### config.mk
export PLATFORM = ihp-sg13g2
export DESIGN_NAME = pnu_serial_tx_flat
export DESIGN_NICKNAME = d
export VERILOG_FILES = /design/src/rtl/pnu_serial_tx_if.sv /design/src/rtl/pnu_serial_tx.sv /design/src/flat_wrapper.sv
export SDC_FILE = /design/constraint.sdc
export NUM_CORES = 1
export LEC_CHECK = 0
export ABC_CLOCK_PERIOD_IN_PS = 1500
export BUFFER_PORTS_ARGS = -buffer_cell sg13g2_buf_2
export CAP_MARGIN = 10
export CORE_AREA = 20 20 83 86
export DETAILED_ROUTE_END_ITERATION = 16
export DIE_AREA = 0 0 103 106
export GPL_ROUTABILITY_DRIVEN = 0
export PLACE_DENSITY = 0.69
export SYNTH_ARGS = -nofsm -noshare
export SYNTH_HDL_FRONTEND = slang
export SYNTH_SLANG_ARGS = --single-unit
### constraint.sdc
create_clock -name clock -period 1.5 [get_ports clock]
set_input_delay 0.15 -clock clock [delete_from_list [all_inputs] [get_ports clock]]
set_output_delay 0.15 -clock clock [all_outputs]
set_load 0.005 [all_outputs]
### src/rtl/pnu_serial_tx_if.sv
// Parallel producer handshake for pnu_serial_tx: a word plus a valid/ready pair.
// The producer drives the master modport; the transmitter takes the slave modport.
interface pnu_serial_tx_if #(
  parameter int WIDTH = 8
);
  logic [WIDTH-1:0] data_in;
  logic             tx_valid;
  logic             tx_ready;

  modport master (
    output data_in,
    output tx_valid,
    input  tx_ready
  );

  modport slave (
    input  data_in,
    input  tx_valid,
    output tx_ready
  );
endinterface

### src/rtl/pnu_serial_tx.sv
// Framed parallel-to-serial transmitter: start(0), WIDTH data bits LSB first, stop(1).
// Define PNU_TX_PARITY_EN to insert an even-parity bit between the data bits and the stop bit.
module pnu_serial_tx #(
  parameter int WIDTH        = 8,
  parameter int CLKS_PER_BIT = 4
) (
  input  logic             clock,
  input  logic             reset,
  pnu_serial_tx_if.slave   bus,
  output logic             tx_out,
  output logic             busy,
  output logic             done
);

  localparam int CW = (CLKS_PER_BIT > 1) ? $clog2(CLKS_PER_BIT) : 1;
  localparam int BW = $clog2(WIDTH + 1);
  localparam logic [CW-1:0] CLK_LAST = CW'(CLKS_PER_BIT - 1);
  localparam logic [BW-1:0] BIT_LAST = BW'(WIDTH - 1);

`ifdef PNU_TX_PARITY_EN
  typedef enum logic [2:0] {IDLE, START, DATA, PARITY, STOP} state_t;
`else
  typedef enum logic [1:0] {IDLE, START, DATA, STOP} state_t;
`endif

  state_t           state_q, state_d;
  logic [CW-1:0]    clk_cnt_q, clk_cnt_d;
  logic [BW-1:0]    bit_cnt_q, bit_cnt_d;
  logic [WIDTH-1:0] shift_q, shift_d;
  logic             tx_q, tx_d;
  logic             ready_q, ready_d;
  logic             busy_q, busy_d;
  logic             done_q, done_d;
  logic             clk_term;
`ifdef PNU_TX_PARITY_EN
  logic             parity_q, parity_d;
`endif

  assign clk_term     = (clk_cnt_q == CLK_LAST);
  assign tx_out       = tx_q;
  assign busy         = busy_q;
  assign done         = done_q;
  assign bus.tx_ready = ready_q;

  // The line value for the next cycle is decided here and registered, so tx_out
  // changes on the same edge that moves the FSM into a new bit period.
  always_comb begin
    // NOTE: every variable gets a default first so no path leaves it unassigned
    // (an unassigned path in always_comb would infer a latch).
    state_d   = state_q;
    clk_cnt_d = clk_cnt_q;
    bit_cnt_d = bit_cnt_q;
    shift_d   = shift_q;
    tx_d      = tx_q;
    ready_d   = ready_q;
    busy_d    = busy_q;
    done_d    = 1'b0;
`ifdef PNU_TX_PARITY_EN
    parity_d  = parity_q;
`endif

    if (state_q != IDLE) begin
      clk_cnt_d = clk_term ? '0 : clk_cnt_q + CW'(1);
    end

    case (state_q)
      IDLE: begin
        tx_d = 1'b1;
        if (bus.tx_valid && ready_q) begin
          state_d   = START;
          shift_d   = bus.data_in;
          clk_cnt_d = '0;
          bit_cnt_d = '0;
          tx_d      = 1'b0;
          ready_d   = 1'b0;
          busy_d    = 1'b1;
`ifdef PNU_TX_PARITY_EN
          parity_d  = ^bus.data_in;
`endif
        end
      end

      START: begin
        if (clk_term) begin
          state_d = DATA;
          tx_d    = shift_q[0];
        end
      end

      DATA: begin
        if (clk_term) begin
          shift_d   = shift_q >> 1;
          bit_cnt_d = bit_cnt_q + BW'(1);
          if (bit_cnt_q == BIT_LAST) begin
`ifdef PNU_TX_PARITY_EN
            state_d = PARITY;
            tx_d    = parity_q;
`else
            state_d = STOP;
            tx_d    = 1'b1;
`endif
          end else begin
            tx_d = shift_d[0];
          end
        end
      end

`ifdef PNU_TX_PARITY_EN
      PARITY: begin
        if (clk_term) begin
          state_d = STOP;
          tx_d    = 1'b1;
        end
      end
`endif

      STOP: begin
        if (clk_term) begin
          state_d = IDLE;
          tx_d    = 1'b1;
          ready_d = 1'b1;
          busy_d  = 1'b0;
          done_d  = 1'b1;
        end
      end

      default: begin
        state_d = IDLE;
        tx_d    = 1'b1;
        ready_d = 1'b1;
        busy_d  = 1'b0;
      end
    endcase
  end

  // Reset is asynchronous so a mid-frame abort returns the line high at once.
  always_ff @(posedge clock or negedge reset) begin
    // NOTE: sequential state uses non-blocking assignments so every register
    // samples pre-edge values, independent of statement order.
    if (!reset) begin
      state_q   <= IDLE;
      clk_cnt_q <= '0;
      bit_cnt_q <= '0;
      shift_q   <= '0;
      tx_q      <= 1'b1;
      ready_q   <= 1'b1;
      busy_q    <= 1'b0;
      done_q    <= 1'b0;
`ifdef PNU_TX_PARITY_EN
      parity_q  <= 1'b0;
`endif
    end else begin
      state_q   <= state_d;
      clk_cnt_q <= clk_cnt_d;
      bit_cnt_q <= bit_cnt_d;
      shift_q   <= shift_d;
      tx_q      <= tx_d;
      ready_q   <= ready_d;
      busy_q    <= busy_d;
      done_q    <= done_d;
`ifdef PNU_TX_PARITY_EN
      parity_q  <= parity_d;
`endif
    end
  end

endmodule

### src/flat_wrapper.sv
// flat-port wrapper written by rule: the top's interface ports become plain ports
module pnu_serial_tx_flat 
#(
  parameter int WIDTH        = 8,
  parameter int CLKS_PER_BIT = 4
)
  (clock, reset, tx_out, busy, done, bus_data_in, bus_tx_valid, bus_tx_ready);
  pnu_serial_tx_if #(.WIDTH(WIDTH)) bus_i ();
  input  logic clock;
  input  logic reset;
  output logic tx_out;
  output logic busy;
  output logic done;
  input wire logic [$bits(bus_i.data_in)-1:0] bus_data_in;
  input wire logic [$bits(bus_i.tx_valid)-1:0] bus_tx_valid;
  output wire logic [$bits(bus_i.tx_ready)-1:0] bus_tx_ready;
  assign bus_i.data_in = bus_data_in;
  assign bus_i.tx_valid = bus_tx_valid;
  assign bus_tx_ready = bus_i.tx_ready;
  pnu_serial_tx #(.WIDTH(WIDTH), .CLKS_PER_BIT(CLKS_PER_BIT)) u_core (.clock(clock), .reset(reset), .bus(bus_i), .tx_out(tx_out), .busy(busy), .done(done));
endmodule
==> out/metrics.csv, run 1 <==
metric,value,unit
worstSetupEndpointType,register,
tapCellCount,0,
p_sw_frac,0.1285,
p_int,775.3,uW
final_core_area_utilization,0.5308,
worstRegToRegCells,5,
path_max_fanout,6,
setup_tns_final,0,ns
synthFlopType,sg13g2_dfrbpq_1,
final_routed_wirelength,2863,um
syn_avg_cell_area,19.13,um^2
max-cap-violations,0,
area_delta_synth_final,5.747,%
netlist_instances,99,
synth_simple_gate_area_share,0.1561,
number_of_max_fanout_violations_in_the_final_report,0,
dpl.hpwl,2221,um
setup.worst_path.start_class,register,
synth-compound-area-share,0.09667,
core-area,3774,um^2
cp_data_required_time,1.58,ns
synth_xor_area_frac,0.01533,
cts_hold_buf,0,
slowest_delay,0.24,ns
synth_comb_area_leader,simple AND/OR/NAND/NOR gates,
pwr_density_cell,444.2,nW/um^2
seq_power_share,0.788,
cts_made_buffers,5,
slew_violations,0,
wire_length_of_the_first_global_routing_pass,4608,um
clk_pin_slew,0.05,ns
die_area,10920,um^2
clock_tree_from_tritoncts,done,
setup_viol,0,
fp.dieH,106,um
max_slew.worst_pin.slew,0.2426,ns
grt_setup_unrepaired,no,
grtUsageTotal,0.04007,
boundaryPins,15,
critical_path_arrival,1.23,ns
p_total,889.7,uW
ctsHtreeMaxLevel,2,
post-route-period-util,0.7715,
die_width,103,um
yosys_warnings,1,
cts_root_buffer,sg13g2_buf_2,
peakVddDrop,3.548,mV
numPortBuffers,14,
fin_skew,0.001923,ns
post_route_cells_drive_above_1_share,0.1765,
postCtsSetupRepairBufs,0,
hold_depth,3,
min_clock_period_post_route,1.157,ns
antenna_found_initial,0,
finish.net_count,132,
crit_path_cell_trace,"buf_1, nand2b_1, buf_1, mux2_1, mux2_1",
worst_hold_path_type,primary input to register,
worstSkewPairLatency,0.19,ns
share_comb_of_total_power,0.019,
cts_buffer_depth,2,
mostFrequentLayoutCells,"20 x sg13g2_dfrbpq_1, 19 x sg13g2_buf_2, 15 x sg13g2_mux2_1, 10 x sg13g2_o21ai_1",
vias_per_cell,6.261,
timing.slew.headroom,0.9033,
power.leakage,0.1205,uW
netlist-cell-type-count,24,
cp_top_family,buffers and inverters,
drt-wirelength-per-cell,24.06,um
placementRows,16,
cp_slowest_cell,sg13g2_dfrbpq_1,
number_of_global_route_vias_before_repair,763,
run_status,finished clean,
fmaxAchievable,864.1,MHz
antenna_cells_inserted,0,
detailed_place.area,1958,um^2
detailedRoute.firstIterationViolations,65,
share_of_synthesized_area_spent_on_multiplexers,0.1437,
clock_sink_count,20,
antenna_left,0,
residual_drc,0,
critPathKind,register to register,
grt_max_degree,9,
synth.yosys.seq_area_share,0.5173,
path_buf_inv,2,
clock_power_share,0.193,
synthesis.nets,110,
ctsResizeCount,0,
netlist_area,1894,um^2
detailroute.via_count,745,
total_switching_power,114.3,uW
layout.cells.most_common,sg13g2_dfrbpq_1,
ys_ff_latch,20,
total_global_routing_overflow,0,
layout_setup_ws,0.3427,ns
detailedPlace.worstSlack,0.3618,ns
initial_core_util,0.5019,
critical_path_depth,5,
finish.instance_area,2003,um^2
hold_violations,0,
drt_pass1_iterations,3,
[sequential cells by signal, summed over array words and instances, names as in the netlist]
signal,count
u_core.bit_cnt_q,4
u_core.bus.tx_ready,1
u_core.busy,1
u_core.clk_cnt_q,2
u_core.done,1
u_core.shift_q,8
u_core.state_q,2
u_core.tx_out,1
[Yosys cell counts (2+ instances only)]
| cell | count | area, um^2 |
|---|---|---|
| sg13g2_nand2_1 | 7 | 50.80 |
| sg13g2_xnor2_1 | 2 | 29.03 |
| sg13g2_nand2b_1 | 3 | 27.22 |
| sg13g2_and3_1 | 2 | 25.40 |
| sg13g2_nor2_1 | 5 | 36.29 |
| sg13g2_a21oi_1 | 4 | 36.29 |
| sg13g2_dfrbpq_1 | 20 | 979.8 |
| sg13g2_o21ai_1 | 10 | 90.72 |
| sg13g2_nor2b_1 | 2 | 18.14 |
| sg13g2_inv_1 | 5 | 27.22 |
| sg13g2_a22oi_1 | 4 | 43.39 |
| sg13g2_and2_1 | 2 | 18.14 |
| sg13g2_nand3_1 | 7 | 63.50 |
| sg13g2_buf_4 | 2 | 29.03 |
| sg13g2_mux2_1 | 15 | 272.2 |
[metal layers]
layer	vias to the layer above	wire length (um)	GRT usage
Metal2	333	1621	0.1062
Metal3	12	1153	0.05925
Metal5	-	0	0
Metal4	0	89	0.002299
Metal1	400	-	-
[cell type report]
| cell class | count | area [um^2] |
|---|---|---|
| clock buffer | 5 | 45.36 |
| sequential | 20 | 979.8 |
| inverter | 5 | 27.22 |
| timing repair buffer | 20 | 170.6 |
| fill | 212 | 1771 |
| multi-input combinational | 69 | 780.2 |
[per-stage QoR]
step | hold WS (ns) | cells
after floorplan | 0.2470 | 99
after detailed placement | 0.3022 | 114
after global routing | 0.1687 | 119
final | 0.1780 | 119
after CTS | 0.1691 | 119
after global placement | 0.2843 | 114
[power by group through the flow]
| stage | Sequential (uW) | Clock [uW] | Combinational [uW] |
|---|---|---|---|
| after floorplan | 713 | 0 | 0.543 |
| after global placement | 713 | 0 | 16.2 |
| after detailed placement | 713 | 0 | 16.7 |
| after CTS | 701 | 180 | 16.9 |
| after global routing | 699 | 198 | 18.2 |
| final | 701 | 172 | 16.7 |
[tightest hold or removal path, stage by stage]
cell and delay, ns:
sg13g2_buf_2 0.06, sg13g2_a22oi_1 0.06, sg13g2_o21ai_1 0.07
[cells by family (layout without fill, tap and decap cells)]
logic type	Yosys count	count (layout)
buffers and inverters	10	30
muxes	15	15
DFF	20	20
AOI/OAI and AO/OA	19	19
and+or+nand+nor	33	33
xor gates and xnor gates	2	2
[worst paths after layout]
kind | from | slack, ns | end
max | u_core.state_q[0] | 0.34 | u_core.shift_q[4]
min | bus_data_in[7] | 0.18 | u_core.shift_q[7]
max reg2reg | u_core.state_q[0] | 0.34 | u_core.shift_q[4]
min reg2reg | u_core.bit_cnt_q[3] | 0.31 | u_core.bit_cnt_q[3]
max in group asynchronous | reset | 1.02 | u_core.bit_cnt_q[3]
min in group asynchronous | reset | 0.19 | u_core.shift_q[3]
(Power assumes the default switching activity.)
==> run 2, diff against run 1 <==
- ABC_CLOCK_PERIOD_IN_PS: 1500 -> 1100
- clock period: 1.5 -> 1.1 ns (I/O delays scaled with it)
==> out/metrics.csv, run 2 (same netlist as run 1, synthesis figures left out) <==
metric,value,unit,change
cts_root_buffer,sg13g2_buf_2,,
numPortBuffers,14,,unchanged
setup_viol,0,,unchanged
drt_pass1_iterations,4,,+1
largest_register_ff_count,8,,unchanged
number_of_global_route_vias_before_repair,758,,-0.66%
fp.dieH,106,um,unchanged
setup_tns_final,0,ns,unchanged
drt-wirelength-per-cell,24.02,um,-0.14%
clock_sink_count,20,,unchanged
worstRegToRegCells,4,,-1
gr-usage-metal2,0.1103,,+0.004138
number_of_max_fanout_violations_in_the_final_report,0,,unchanged
postCtsSetupRepairBufs,0,,unchanged
min_clock_period_post_route,0.9687,ns,-0.1886 ns
grt_setup_unrepaired,no,,
peakVddDrop,5.131,mV,+45%
vias_per_cell,6.129,,-2.1%
reg_with_most_ffs,u_core.shift_q,,
worstSetupEndpointType,register,,
max_slew.worst_pin.slew,0.2275,ns,-0.01507 ns
detailroute.via_count,760,,+2.0%
cts_buffer_depth,2,,unchanged
cp_data_required_time,1.18,ns,-0.40 ns
detailedPlace.worstSlack,0.1522,ns,-0.2096 ns
worst_hold_path_type,primary input to async pin,,
whs,0.1387,ns,-0.03933 ns
antenna_left,0,,unchanged
fmaxAchievable,1032,MHz,+19%
area_delta_synth_final,8.525,%,
final_routed_wirelength,2979,um,+4.1%
initial_core_util,0.5019,,unchanged
critPathKind,register to register,,
worst_r2r_startpoint,u_core.clk_cnt_q[1],,
cts_made_buffers,5,,unchanged
crit_path_cell_trace,"and2_1, a22oi_1, buf_8, mux2_1",,
cp_slowest_cell,sg13g2_a22oi_1,,
cts_hold_buf,0,,unchanged
post-route-period-util,0.8806,,+0.1091
clock_tree_from_tritoncts,done,,
boundaryPins,15,,unchanged
grtUsageTotal,0.04055,,+0.0004816
pwr_density_cell,593.4,nW/um^2,+34%
tapCellCount,0,,unchanged
layout.cells.most_common,sg13g2_dfrbpq_1,,
placementRows,16,,unchanged
path_max_fanout,7,,+1
critical_path_arrival,1.04,ns,-0.19 ns
residual_drc,0,,unchanged
p_total,1220,uW,+37%
die_width,103,um,unchanged
final_core_area_utilization,0.5447,,+0.01394
grt_max_degree,9,,unchanged
finish.net_count,137,,+3.8%
metal3_usage,0.05958,,+0.0003292
clk_pin_slew,0.06,ns,about the same
ctsResizeCount,0,,unchanged
total_global_routing_overflow,0,,unchanged
power.leakage,0.1161,uW,-3.7%
mostFrequentLayoutCells,"20 x sg13g2_dfrbpq_1, 19 x sg13g2_buf_2, 15 x sg13g2_mux2_1, 10 x sg13g2_o21ai_1, 10 x sg13g2_buf_1",,
fin_skew,0.004116,ns,+0.002192 ns
setup.worst_path.start_class,register,,
reg_top3,"u_core.shift_q (8), u_core.bit_cnt_q (4)",,
fill_cells,216,,+1.9%
timing.reg2reg.setup_slack,0.13,ns,-0.21 ns
post_route_cells_drive_above_1_share,0.1774,,+0.0009488
die_area,10920,um^2,unchanged
dpl.hpwl,2364,um,+6.4%
timing.slew.headroom,0.9093,,+0.006011
ctsHtreeMaxLevel,2,,unchanged
antenna_found_initial,0,,unchanged
wire_length_of_the_first_global_routing_pass,4658,um,+1.1%
antenna_cells_inserted,0,,unchanged
layout_setup_ws,0.1313,ns,-0.2114 ns
slew_violations,0,,unchanged
run_status,finished clean,,
critical_path.reg2reg.endpoint,u_core.shift_q[3],,
detailedRoute.firstIterationViolations,66,,+1.5%
hold_violations,0,,unchanged
core-area,3774,um^2,unchanged
slowest_delay,0.22,ns,-0.02 ns
max-cap-violations,0,,unchanged
busiest_layer,Metal2,,
groute.layer.metal4.usage,0,,-0.002299
worstSkewPairLatency,0.19,ns,about the same
==> run 2: cell count changes in the layout (fill, tap and decap cells not counted) <==
cell          before  now
sg13g2_buf_1       6   10
sg13g2_buf_8       0    1
==> run 2: report_power, final <==
group          total [uW]  switching [uW]  internal [uW]
Clock                 242             151           90.6
Combinational        22.7            12.0           10.7
Sequential            955               0            955
==> run 2: area by class of cell <==
cell class	count	area, um^2	area share
Sequential cell	20	979.8	0.4766
Multi-Input combinational cell	69	780.2	0.3795
Timing Repair Buffer	25	223.2	0.1086
Clock buffer	5	45.36	0.02207
Inverter	5	27.22	0.01324
==> run 2: worst max path at each step <==
stage                             start                 to  slack (ns)  cells past startpoint
floorplan             u_core.state_q[0]  u_core.shift_q[0]        0.22                      5
global route        u_core.clk_cnt_q[1]  u_core.shift_q[3]        0.06                      4
global placement    u_core.clk_cnt_q[1]  u_core.shift_q[6]        0.15                      4
finish              u_core.clk_cnt_q[1]  u_core.shift_q[3]        0.13                      4
CTS                 u_core.clk_cnt_q[1]  u_core.shift_q[5]        0.13                      4
detailed placement  u_core.clk_cnt_q[1]  u_core.shift_q[5]        0.15                      4
==> run 2: layer usage <==
layer | wire, um | vias up
Metal1 | - | 408
Metal2 | 1722 | 339
Metal3 | 1211 | 13
Metal4 | 45 | 0
Metal5 | 0 | -
==> run 2: metrics by stage <==
stage | cell area [um^2] | instances
2_1_floorplan | 1894 | 99
3_3_place_gp | 2010 | 119
3_5_place_dp | 2010 | 119
4_1_cts | 2056 | 124
5_1_grt | 2056 | 124
6_report | 2056 | 124
==> run 2: critical path: cells and delay by family (launching register included) <==
family,cells,cell delay (ns)
buffers and inverters,1,0.15
AND/OR/NAND/NOR,1,0.13
flip-flops,1,0.19
AO/OA/AOI/OAI,1,0.22
multiplexers,1,0.16
==> run 3, diff against run 2 <==
- CTS_BUF_LIST: unset -> sg13g2_buf_4 sg13g2_buf_8
- SLEW_MARGIN: unset -> 20
==> out/metrics.csv, run 3 (same netlist as run 1, synthesis figures left out) <==
metric,value,unit,change
grtUsageTotal,0.04027,,-0.0002890
reg_top3,"u_core.shift_q (8), u_core.bit_cnt_q (4)",,
worstSetupEndpointType,register,,
clk_pin_slew,0.04,ns,-0.02 ns
slew_violations,0,,unchanged
fill_cells,215,,-0.46%
cp_data_required_time,1.17,ns,about the same
die_width,103,um,unchanged
detailedPlace.worstSlack,0.1522,ns,unchanged
post_route_cells_drive_above_1_share,0.1774,,unchanged
layout.cells.most_common,sg13g2_dfrbpq_1,,
layout_setup_ws,0.1474,ns,+0.01609 ns
final_routed_wirelength,2957,um,-0.74%
die_area,10920,um^2,unchanged
setup_viol,0,,unchanged
area_delta_synth_final,9.962,%,
critical_path_arrival,1.02,ns,-0.02 ns
fp.dieH,106,um,unchanged
ctsResizeCount,0,,unchanged
timing.slew.headroom,0.9104,,+0.001121
min_clock_period_post_route,0.9526,ns,-0.01609 ns
critPathKind,register to register,,
number_of_max_fanout_violations_in_the_final_report,0,,unchanged
place.detailed.instances,119,,unchanged
postCtsSetupRepairBufs,0,,unchanged
peakVddDrop,3.583,mV,-30%
drt-wirelength-per-cell,23.85,um,-0.74%
cts_hold_buf,0,,unchanged
finish.instance_area,2083,um^2,+1.3%
detailedRoute.firstIterationViolations,61,,-7.6%
post-route-period-util,0.8660,,-0.01463
fin_skew,0.001904,ns,-0.002212 ns
antenna_cells_inserted,0,,unchanged
cts_made_buffers,5,,unchanged
hold_violations,0,,unchanged
number_of_global_route_vias_before_repair,758,,unchanged
largest_register_ff_count,8,,unchanged
ctsHtreeMaxLevel,2,,unchanged
cts_root_buffer,sg13g2_buf_4,,
residual_drc,0,,unchanged
pwr_density_cell,626.1,nW/um^2,+5.5%
mostFrequentLayoutCells,"20 x sg13g2_dfrbpq_1, 15 x sg13g2_mux2_1, 14 x sg13g2_buf_2, 10 x sg13g2_o21ai_1, 10 x sg13g2_buf_1",,
power.leakage,0.1149,uW,-1.0%
worstSkewPairLatency,0.19,ns,about the same
core-area,3774,um^2,unchanged
path_max_fanout,7,,unchanged
setup.worst_path.start_class,register,,
boundaryPins,15,,unchanged
antenna_found_initial,0,,unchanged
total_global_routing_overflow,0,,unchanged
grt_max_degree,9,,unchanged
max-cap-violations,0,,unchanged
instances_no_fill,124,,unchanged
antenna_left,0,,unchanged
vias_per_cell,6.242,,+1.8%
clock_sink_count,20,,unchanged
worst_hold_path_type,primary input to async pin,,
tapCellCount,0,,unchanged
numPortBuffers,14,,unchanged
fmaxAchievable,1050,MHz,+1.7%
run_status,finished clean,,
max_slew.worst_pin.slew,0.2247,ns,-0.002813 ns
initial_core_util,0.5019,,unchanged
reg_with_most_ffs,u_core.shift_q,,
finish.net_count,137,,unchanged
drt_pass1_iterations,4,,unchanged
worstRegToRegCells,4,,unchanged
detailed_place.area,2010,um^2,unchanged
setup_tns_final,0,ns,unchanged
detailroute.via_count,774,,+1.8%
cts_buffer_depth,2,,unchanged
wire_length_of_the_first_global_routing_pass,4622,um,-0.77%
placementRows,16,,unchanged
clock_tree_from_tritoncts,done,,
timing.reg2reg.setup_slack,0.15,ns,+0.02 ns
dpl.hpwl,2364,um,unchanged
grt_setup_unrepaired,no,,
[run 3: worst max-delay path: stages (launching register included)]
cell and delay (ns):
sg13g2_dfrbpq_1 0.18, sg13g2_and2_1 0.13, sg13g2_a22oi_1 0.22, sg13g2_buf_8 0.15
sg13g2_mux2_1 0.16
[run 3: area by class of cell]
class,count,area [um^2],share of cell area
Clock buffer,5,72.58,0.03484
Sequential cell,20,979.8,0.4704
Inverter,5,27.22,0.01307
Multi-Input combinational cell,69,780.2,0.3746
Timing Repair Buffer,25,223.2,0.1071
[run 3: through the flow]
stage                     total power, uW  hold slack [ns]  utilization
after floorplan                     973.2           0.2070            -
after global placement              994.9           0.2873       0.5327
after detailed placement            995.0           0.2954       0.5327
after CTS                            1317           0.1407       0.5519
after global routing                 1348           0.1400       0.5519
final                                1304           0.1459       0.5519
[run 3: path summary, 6_finish.rpt]
kind	start	end
max	u_core.clk_cnt_q[1]	u_core.shift_q[5]
min	reset	u_core.bus.tx_ready
max reg2reg	u_core.clk_cnt_q[1]	u_core.shift_q[5]
min reg2reg	u_core.bit_cnt_q[3]	u_core.bit_cnt_q[3]
max in group asynchronous	reset	u_core.bit_cnt_q[1]
min in group clock	bus_data_in[7]	u_core.shift_q[7]
[run 3: report_power, final]
group / internal (uW) / switching, uW
Combinational: 10.7 / 11.9
Clock: 167 / 154
Sequential: 961 / 0
Total: 1140 / 166
[run 3: layer usage]
layer   up-vias  global-route usage  wire length, um
Metal1      410                   -                -
Metal2      342              0.1085             1625
Metal3       22             0.05991             1231
Metal4        0                   0              100
Metal5        -                   0                0
